$ cat src/rtl/mem_port_arbiter_if.sv
// Processor/memory bundle shared by the unified-memory arbiter.
// MEM_PORT_ARBITER_PERF_EN adds the i/d stall counters.
interface mem_port_arbiter_if #(
  parameter int AW = 32,
  parameter int DW = 32
);
  logic          i_req;
  logic [AW-1:0] i_addr;
  logic          i_ready;
  logic          i_rvalid;
  logic [DW-1:0] i_rdata;

  logic          d_req;
  logic          d_we;
  logic [AW-1:0] d_addr;
  logic [DW-1:0] d_wdata;
  logic          d_ready;
  logic          d_rvalid;
  logic [DW-1:0] d_rdata;

  logic          m_en;
  logic          m_we;
  logic [AW-1:0] m_addr;
  logic [DW-1:0] m_wdata;
  logic [DW-1:0] m_rdata;

`ifdef MEM_PORT_ARBITER_PERF_EN
  logic [31:0]   i_stall_cnt;
  logic [31:0]   d_stall_cnt;

  modport slave (
    input  i_req, i_addr,
    output i_ready, i_rvalid, i_rdata,
    input  d_req, d_we, d_addr, d_wdata,
    output d_ready, d_rvalid, d_rdata,
    output m_en, m_we, m_addr, m_wdata,
    input  m_rdata,
    output i_stall_cnt, d_stall_cnt
  );

  modport master (
    output i_req, i_addr,
    input  i_ready, i_rvalid, i_rdata,
    output d_req, d_we, d_addr, d_wdata,
    input  d_ready, d_rvalid, d_rdata,
    input  m_en, m_we, m_addr, m_wdata,
    output m_rdata,
    input  i_stall_cnt, d_stall_cnt
  );
`else
  modport slave (
    input  i_req, i_addr,
    output i_ready, i_rvalid, i_rdata,
    input  d_req, d_we, d_addr, d_wdata,
    output d_ready, d_rvalid, d_rdata,
    output m_en, m_we, m_addr, m_wdata,
    input  m_rdata
  );

  modport master (
    output i_req, i_addr,
    input  i_ready, i_rvalid, i_rdata,
    output d_req, d_we, d_addr, d_wdata,
    input  d_ready, d_rvalid, d_rdata,
    input  m_en, m_we, m_addr, m_wdata,
    output m_rdata
  );
`endif
endinterface

$ cat src/rtl/mem_port_arbiter.sv
// Round-robin I/D arbiter for a single-ported unified memory.
// Optional stall counters: define MEM_PORT_ARBITER_PERF_EN.
module mem_port_arbiter #(
  parameter int AW      = 32,
  parameter int DW      = 32,
  parameter int LATENCY = 2
) (
  input  logic                clk,
  input  logic                reset,
  mem_port_arbiter_if.slave   bus
);

  typedef enum logic [1:0] {
    IDLE,
    WAIT,
    RESP
  } state_t;

  localparam logic [3:0] LAT_M1 = 4'(LATENCY - 1);

  state_t        state;
  logic          last_d;
  logic          own_d;
  logic [3:0]    cnt;
  logic [DW-1:0] i_rdata_q;
  logic [DW-1:0] d_rdata_q;

  logic          can_gnt;
  logic          gnt_i;
  logic          gnt_d;
  logic          rd_gnt;
  logic [AW-1:0] addr_mux;

  // RESP arbitrates like IDLE so back-to-back reads lose no cycle.
  always_comb begin
    can_gnt = reset && (state != WAIT);
    gnt_d   = can_gnt && bus.d_req
              && (!bus.i_req || !last_d);
    gnt_i   = can_gnt && bus.i_req && !gnt_d;
    rd_gnt  = gnt_i || (gnt_d && !bus.d_we);
  end

  always_comb begin
    addr_mux = '0;
    unique case (1'b1)
      gnt_d:   addr_mux = bus.d_addr;
      gnt_i:   addr_mux = bus.i_addr;
      default: addr_mux = '0;
    endcase
  end

  assign bus.i_ready  = gnt_i;
  assign bus.d_ready  = gnt_d;
  assign bus.m_en     = gnt_i || gnt_d;
  assign bus.m_we     = gnt_d && bus.d_we;
  assign bus.m_addr   = addr_mux;
  assign bus.m_wdata  = reset ? bus.d_wdata : '0;

  assign bus.i_rvalid = (state == RESP) && !own_d;
  assign bus.d_rvalid = (state == RESP) && own_d;
  assign bus.i_rdata  = i_rdata_q;
  assign bus.d_rdata  = d_rdata_q;

  always_ff @(posedge clk or negedge reset) begin
    if (!reset) begin
      state     <= IDLE;
      last_d    <= 1'b0;
      own_d     <= 1'b0;
      cnt       <= '0;
      i_rdata_q <= '0;
      d_rdata_q <= '0;
    end else begin
      if (gnt_i || gnt_d) begin
        last_d <= gnt_d;
      end
      unique case (state)
        WAIT: begin
          if (cnt == '0) begin
            if (own_d) d_rdata_q <= bus.m_rdata;
            else       i_rdata_q <= bus.m_rdata;
            state <= RESP;
          end else begin
            cnt <= cnt - 4'd1;
          end
        end
        default: begin
          if (rd_gnt) begin
            state <= WAIT;
            cnt   <= LAT_M1;
            own_d <= gnt_d;
          end else begin
            state <= IDLE;
          end
        end
      endcase
    end
  end

`ifdef MEM_PORT_ARBITER_PERF_EN
  logic [31:0] i_stall_q;
  logic [31:0] d_stall_q;

  always_ff @(posedge clk or negedge reset) begin
    if (!reset) begin
      i_stall_q <= '0;
      d_stall_q <= '0;
    end else begin
      if (bus.i_req && !gnt_i && (i_stall_q != '1)) begin
        i_stall_q <= i_stall_q + 32'd1;
      end
      if (bus.d_req && !gnt_d && (d_stall_q != '1)) begin
        d_stall_q <= d_stall_q + 32'd1;
      end
    end
  end

  assign bus.i_stall_cnt = i_stall_q;
  assign bus.d_stall_cnt = d_stall_q;
`endif

endmodule

$ cat src/flat_wrapper.sv
// flat-port wrapper written by rule: the top's interface ports become plain ports
module mem_port_arbiter_flat 
#(
  parameter int AW      = 32,
  parameter int DW      = 32,
  parameter int LATENCY = 2
)
  (clk, reset, bus_i_req, bus_i_addr, bus_i_ready, bus_i_rvalid, bus_i_rdata, bus_d_req, bus_d_we, bus_d_addr, bus_d_wdata, bus_d_ready, bus_d_rvalid, bus_d_rdata, bus_m_en, bus_m_we, bus_m_addr, bus_m_wdata, bus_m_rdata);
  mem_port_arbiter_if #(.AW(AW), .DW(DW)) bus_i ();
  input  logic clk;
  input  logic reset;
  input wire logic [$bits(bus_i.i_req)-1:0] bus_i_req;
  input wire logic [$bits(bus_i.i_addr)-1:0] bus_i_addr;
  output wire logic [$bits(bus_i.i_ready)-1:0] bus_i_ready;
  output wire logic [$bits(bus_i.i_rvalid)-1:0] bus_i_rvalid;
  output wire logic [$bits(bus_i.i_rdata)-1:0] bus_i_rdata;
  input wire logic [$bits(bus_i.d_req)-1:0] bus_d_req;
  input wire logic [$bits(bus_i.d_we)-1:0] bus_d_we;
  input wire logic [$bits(bus_i.d_addr)-1:0] bus_d_addr;
  input wire logic [$bits(bus_i.d_wdata)-1:0] bus_d_wdata;
  output wire logic [$bits(bus_i.d_ready)-1:0] bus_d_ready;
  output wire logic [$bits(bus_i.d_rvalid)-1:0] bus_d_rvalid;
  output wire logic [$bits(bus_i.d_rdata)-1:0] bus_d_rdata;
  output wire logic [$bits(bus_i.m_en)-1:0] bus_m_en;
  output wire logic [$bits(bus_i.m_we)-1:0] bus_m_we;
  output wire logic [$bits(bus_i.m_addr)-1:0] bus_m_addr;
  output wire logic [$bits(bus_i.m_wdata)-1:0] bus_m_wdata;
  input wire logic [$bits(bus_i.m_rdata)-1:0] bus_m_rdata;
  assign bus_i.i_req = bus_i_req;
  assign bus_i.i_addr = bus_i_addr;
  assign bus_i_ready = bus_i.i_ready;
  assign bus_i_rvalid = bus_i.i_rvalid;
  assign bus_i_rdata = bus_i.i_rdata;
  assign bus_i.d_req = bus_d_req;
  assign bus_i.d_we = bus_d_we;
  assign bus_i.d_addr = bus_d_addr;
  assign bus_i.d_wdata = bus_d_wdata;
  assign bus_d_ready = bus_i.d_ready;
  assign bus_d_rvalid = bus_i.d_rvalid;
  assign bus_d_rdata = bus_i.d_rdata;
  assign bus_m_en = bus_i.m_en;
  assign bus_m_we = bus_i.m_we;
  assign bus_m_addr = bus_i.m_addr;
  assign bus_m_wdata = bus_i.m_wdata;
  assign bus_i.m_rdata = bus_m_rdata;
  mem_port_arbiter #(.AW(AW), .DW(DW), .LATENCY(LATENCY)) u_core (.clk(clk), .reset(reset), .bus(bus_i));
endmodule
$ cat config.mk
export PLATFORM = asap7
export DESIGN_NAME = mem_port_arbiter_flat
export DESIGN_NICKNAME = d
export VERILOG_FILES = /design/src/rtl/mem_port_arbiter_if.sv /design/src/rtl/mem_port_arbiter.sv /design/src/flat_wrapper.sv
export SDC_FILE = /design/constraint.sdc
export NUM_CORES = 1
export LEC_CHECK = 0
export BUFFER_PORTS_ARGS = -buffer_cell BUFx2_ASAP7_75t_R
export CORE_UTILIZATION = 50
export CORNER = TC
export CTS_BUF_LIST = BUFx4_ASAP7_75t_R
export CTS_CLUSTER_SIZE = 8
export DETAILED_ROUTE_END_ITERATION = 10
export MAX_ROUTING_LAYER = M5
export PLACE_DENSITY = 0.89
export SLEW_MARGIN = 20
export SYNTH_ARGS = -nofsm -noshare
export SYNTH_HDL_FRONTEND = slang
export SYNTH_SLANG_ARGS = --single-unit
$ cat constraint.sdc
# times in ps, capacitances in fF
create_clock -name clk -period 640 [get_ports clk]
set_clock_uncertainty 10 [all_clocks]
set_input_delay 96 -clock clk [delete_from_list [all_inputs] [get_ports clk]]
set_output_delay 96 -clock clk [all_outputs]
set_load 3 [all_outputs]
==> run_results.csv, run 1 <==
group,metric,value,unit
critical_path,startpoint_type,"flip-flop",
clocking,cts.repair.resized,0,
route,final_antenna_net_count,0,
clocking,cts_setup_buffers,0,
global_route,grt_max_degree,105,
sta,fin_ws,177,ps
sta,max_freq,2.16,GHz
layout,nFillCells,556,
route,vias,4723,
floorplanning,design.die.area,159,µm²
synthesis,syn_inst,392,
placement,dp_hpwl,1160,µm
layout,syn2layout_area_growth,40.8,%
min_path,hold_class,"input port to async pin",
synthesis,syn_area_per_cell,0.143,µm²
synthesis,synth_comb_area_leader,"compound AO/OA/AOI/OAI gates",
layout,seq_area,27.3,µm²
sta,drv_slew,0,
run_status,status,"complete, no violations",
critical_path,rr_worst_depth,5,
route,wl_per_cell,1.81,µm
critical_path,critPathCapture,"bus_m_addr[6]",
synthesis,yosys_warnings,1,
floorplanning,core_area,108,µm²
route,drc,0,
power_and_ir_drop,p_leak,0.0561,µW
run,cap_violations,0,
clocking,cts.sinks,72,
critical_path,crit_type,"flip-flop to primary output",
synthesis,yosysUniqueCellTypes,26,
power_and_ir_drop,ir_drop,0.00439,V
synthesis,synth_area_leader_cell,"DFFASRHQNx1",
synthesis,synth_top_area_share,48.5,%
clocking,clk_latency,62,ps
global_route,first_global_vias,4656,
sta,setup_violations,0,
floorplanning,num_rows,38,
critical_path,r2r_slack,312,ps
floorplanning,die_h,12.6,µm
synthesis,synth_xor_area_share,0.285,%
clocking,cts_tree,"done",
critical_path,cp_max_fo,35,
power_and_ir_drop,p_per_area,8830,nW/µm²
critical_path,reg2reg_from,"u_core.cnt[0]",
sta,finalHoldViolations,0,
clocking,clkSlewWorstSetupHoldPaths,23,ps
synthesis,synth.area.top_cells,"DFFASRHQNx1 49%, AO21x2 10%, NOR2x1 10%",
sta,whs,36.8,ps
clocking,numCtsBuffers,9,
route,firstDrtPassIters,4,
layout,finalNonFillerCells,799,
synthesis,synth_compound_area_share,21.7,%
layout,final_common_cell,"BUFx2",
floorplanning,io_pins,267,
synthesis,synth_area,56.2,µm²
clocking,clock-root-buffer,"BUFx4",
sta,rsz0062_at_grt,"no",
synthesis,yosysSeqAreaShare,48.5,%
critical_path,startpoint,"u_core.state[0]",
critical_path,critPathCaptureType,"primary output",
sta,layout_min_cycle_time,463,ps
global_route,grt_overflow,0,
synthesis,synth_simple_gate_area_share,17.7,%
layout,nNetsFinal,851,
clocking,htreeDepth,3,
clocking,hold_buffers,0,
route,dr.first_iter.drc_count,148,
global_route,grtUsageTotal,14.2,%
placement,place_inst,783,
sta,worst_pin_slew,253,ps
clocking,clockBufferDepth,2,
layout,num_antenna_cells,0,
synthesis,synth_fa_ha_area_share,0,%
layout,multi_input_area,22.3,µm²
critical_path,r2r_end,"u_core.bus.i_rdata[9]",
placement,io_buffer_count,266,
floorplanning,die_w,12.6,µm
route,wirelength,1440,µm
sta,period_share,72.3,%
critical_path,worstPathArrival,357,ps
sta,slew_headroom,21.0,%
placement,pre_cts_slack,232,ps
placement,finalWeightedCongestion,0.760,
global_route,grt_pass1_wl,2240,µm
sta,fin_setup_tns,0,ps
floorplanning,start_util,52.1,%
route,routed_via_density,5.91,
layout,drive_gt1_share,53.7,%
synthesis,ys_ff_latch,72,
critical_path,required,534,ps
layout,final_cell_mix,"265 x BUFx2, 72 x INVx1, 72 x DFFASRHQNx1, 72 x TIEHIx1, 64 x NOR2x1",
## layout make-up
| class | instances | area share, % |
|---|---|---|
| sequential | 72 | 34.5 |
| tap | 76 | 2.80 |
| clock buffer | 9 | 1.16 |
| multi-input combinational | 222 | 28.2 |
| clock inverter | 7 | 0.589 |
| timing repair buffer | 267 | 24.7 |
| inverter | 74 | 4.12 |
| tie | 72 | 3.98 |
## cells by family (layout without fill, tap and decap cells)
group | count (synthesis) | in the layout
flip-flops | 72 | 72
AO/OA/AOI/OAI | 110 | 110
AND/OR/NAND/NOR | 111 | 111
other | 1 | 72
XOR/XNOR | 1 | 1
buffers and inverters | 97 | 357
## registers in the layout (all words and copies together), names as in the netlist
name                flops
u_core.cnt              4
u_core.own_d            1
u_core.state            2
u_core.last_d           1
u_core.bus.d_rdata     32
u_core.bus.i_rdata     32
## power breakdown
group	internal, µW	switching [µW]	total (µW)
clock network	28.8	47.3	76.1
registers	206	45.6	251
logic	182	190	372
total	417	283	699
## per-stage QoR
step | power (µW) | area, µm² | utilization (%)
CTS | 703 | 79.2 | 73.3
finish | 699 | 79.2 | 73.3
floorplan | 539 | 59.3 | -
global placement | 623 | 77.8 | 72.0
global route | 726 | 79.2 | 73.3
detailed placement | 628 | 77.8 | 72.0
## cells in the mapped netlist (all sizes together)
cell type,instances
OR2,1
OAI22,1
BUF,23
OA211,3
AND3,5
OAI21,3
OA21,3
OR3,3
TIEHI,1
AO22,32
XNOR2,1
DFFASRHQN,72
INV,74
AOI22,1
AND4,1
AOI21,1
AND2,37
NOR2,64
AO21,66
## routing by layer
layer  routed length, µm  track usage [%]  up-vias
M7                     0                -        -
M6                     0                -        0
M5                   113             6.13        0
M4                   231             6.73      111
M3                   607             18.7      438
M2                   491             23.1     2356
M1                     -                -     1818
## worst min-delay path by stage
stage                    endpoint  slack, ps  cells past startpoint
global route         u_core.own_d         36                      2
finish              u_core.cnt[3]         37                      2
floorplan           u_core.cnt[3]         43                      1
global placement    u_core.cnt[3]         45                      1
CTS                  u_core.own_d         37                      2
detailed placement  u_core.cnt[3]         45                      1
## critical path: stages (launching register included)
cell	delay [ps]
DFFASRHQNx1	82
INVx2	18
AND2x2	27
OR3x2	48
INVx2	48
AO22x1	41
BUFx2	24
(Power assumes the default switching activity.)
==> inputs of run 2 (changes only) <==
--- a/config.mk
+++ b/config.mk
@@ -6,13 +6,13 @@
 export NUM_CORES = 1
 export LEC_CHECK = 0
 export BUFFER_PORTS_ARGS = -buffer_cell BUFx2_ASAP7_75t_R
-export CORE_UTILIZATION = 50
+export CORE_UTILIZATION = 46
 export CORNER = TC
 export CTS_BUF_LIST = BUFx4_ASAP7_75t_R
 export CTS_CLUSTER_SIZE = 8
 export DETAILED_ROUTE_END_ITERATION = 10
 export MAX_ROUTING_LAYER = M5
-export PLACE_DENSITY = 0.89
+export PLACE_DENSITY = 0.83
 export SLEW_MARGIN = 20
 export SYNTH_ARGS = -nofsm -noshare
 export SYNTH_HDL_FRONTEND = slang
==> constraint.sdc (replaced) <==
# times in ps, capacitances in fF
create_clock -name clk -period 440 [get_ports clk]
set_clock_uncertainty 10 [all_clocks]
set_input_delay 66 -clock clk [delete_from_list [all_inputs] [get_ports clk]]
set_output_delay 66 -clock clk [all_outputs]
set_load 3 [all_outputs]
==> run 2 against run 1 <==
Non-clock buffer count rose by 2. Critical endpoint is now bus_m_addr[4]. Cell count rose by 0.75%. Register-to-register slack got worse by 200 ps. Wire length rose by 0.76%. Die area rose by 7.3%. Critical path depth did not move. Sequential share of layout area fell by 0.13 points. Core utilization fell by 6.5 points. Via count barely moved. Sequential power rose by 45%. Sequential cell count did not move. Cell area rose by 0.39%.
==> run_results.csv, run 2 (synthesized netlist as in run 1, its figures left out) <==
group,metric,value,unit
run_status,status,"complete, no violations",
critical_path,max_stage_delay,78,ps
floorplanning,die_h,13.1,µm
global_route,first_global_vias,4731,
global_route,grt_pass1_wl,2250,µm
clocking,clk_latency,61,ps
critical_path,crit_type,"flip-flop to primary output",
sta,slew_headroom,35.4,%
floorplanning,design.die.area,170,µm²
sta,rsz0062_at_grt,"no",
layout,nNetsFinal,853,
clocking,clkSlewWorstSetupHoldPaths,22,ps
route,final_antenna_net_count,0,
critical_path,cp_max_fo,35,
layout,seq_area,27.3,µm²
clocking,clockBufferDepth,2,
sta,max_freq,2.41,GHz
critical_path,startpoint_type,"flip-flop",
critical_path,cp_slowest_cell,"DFFASRHQNx1",
global_route,grtUsageTotal,13.6,%
clocking,htreeDepth,3,
floorplanning,core_area,119,µm²
sta,whs,9.21,ps
sta,finalHoldViolations,0,
critical_path,path_buf_inv,3,
clocking,cts_tree,"done",
floorplanning,io_pins,267,
floorplanning,die_w,13.1,µm
power_and_ir_drop,p_leak,0.0564,µW
global_route,grt_overflow,0,
sta,worst_pin_slew,207,ps
route,wirelength,1450,µm
layout,drive_gt1_share,53.8,%
layout,syn2layout_area_growth,41.4,%
clocking,cts_setup_buffers,0,
layout,finalNonFillerCells,805,
route,m4_length,236,µm
placement,dp_hpwl,1180,µm
power_and_ir_drop,p_per_area,12800,nW/µm²
layout,multi_input_area,22.3,µm²
min_path,hold_class,"input port to flip-flop",
route,firstDrtPassIters,6,
route,drc,0,
floorplanning,start_util,47.3,%
route,vias,4727,
sta,fin_setup_tns,0,ps
critical_path,worstPathArrival,338,ps
floorplanning,num_rows,40,
placement,finalWeightedCongestion,0.840,
layout,final_cell_mix,"267 x BUFx2, 72 x INVx1, 72 x DFFASRHQNx1, 72 x TIEHIx1, 64 x NOR2x1",
route,dr.first_iter.drc_count,56,
run,cap_violations,0,
placement,place_inst,787,
sta,layout_min_cycle_time,414,ps
layout,num_antenna_cells,0,
sta,setup_violations,0,
route,wl_m3,604,µm
placement,io_buffer_count,266,
clocking,clock-root-buffer,"BUFx4",
global_route,grt_max_degree,99,
clocking,cts.sinks,72,
critical_path,crit_chain,"INVx2, AND2x2, OR3x2, INVx3, AO22x1, BUFx2",
critical_path,critPathCaptureType,"primary output",
sta,period_share,94.1,%
route,routed.top_layer,"M5",
critical_path,required,364,ps
route,wl_per_cell,1.81,µm
layout,nFillCells,634,
power_and_ir_drop,p_total,1020,µW
layout,final_common_cell,"BUFx2",
power_and_ir_drop,ir_drop,0.00678,V
sta,drv_slew,0,
layout,fin_util,66.8,%
critical_path,crit_family,"flip-flops",
clocking,numCtsBuffers,9,
route,wl_m2,510,µm
route,routed_via_density,5.87,
-- run 2: cell count changes in the layout (fill, tap and decap cells not counted) --
cell / delta
BUFx2: +2
INVx2: -1
INVx5: +1
-- run 2: layout make-up --
| type | instances | share of cell area (%) |
|---|---|---|
| clock buffer | 9 | 1.16 |
| clock inverter | 7 | 0.624 |
| inverter | 74 | 4.13 |
| multi-input combinational | 222 | 28.1 |
| sequential | 72 | 34.3 |
| tap | 80 | 2.93 |
| tie | 72 | 3.96 |
| timing repair buffer | 269 | 24.8 |
-- run 2: stage by stage --
| stage | area (µm²) | setup WS (ps) |
|---|---|---|
| final | 79.5 | 25.9 |
| after global routing | 79.5 | 12.2 |
| after CTS | 79.4 | 14.9 |
| after detailed placement | 77.9 | 85.9 |
| after global placement | 77.9 | 93.4 |
| after floorplan | 59.3 | 123 |
-- run 2: timing repair --
action / CTS / global route
hold endpoints to repair: 6 / 1
setup endpoints to repair: 0 / 21
hold buffers: 1 / 1
resized for setup: 0 / 1
-- run 2: power by group --
group          switching (µW)  internal [µW]
sequential               65.7            299
combinational             277            266
clock                    69.9           42.5
-- run 2: path summary, 6_finish.rpt --
check	cells past startpoint	from	endpoint	slack, ps
setup / recovery	6	u_core.state[0]	bus_m_addr[4]	26
hold / removal	2	bus_d_we	u_core.own_d	9
setup reg to reg	5	u_core.cnt[0]	u_core.bus.d_rdata[22]	112
hold reg to reg	1	u_core.cnt[3]	u_core.cnt[3]	46
max in group asynchronous	4	reset	u_core.bus.i_rdata[27]	290
min in group asynchronous	3	reset	u_core.bus.i_rdata[28]	19
-- run 2: layer usage --
| layer | global-route usage [%] | up-vias |
|---|---|---|
| M5 | 5.07 | 0 |
| M2 | 22.5 | 2354 |
| M6 | - | 0 |
| M7 | - | - |
| M1 | - | 1822 |
| M3 | 18.7 | 429 |
| M4 | 5.98 | 122 |
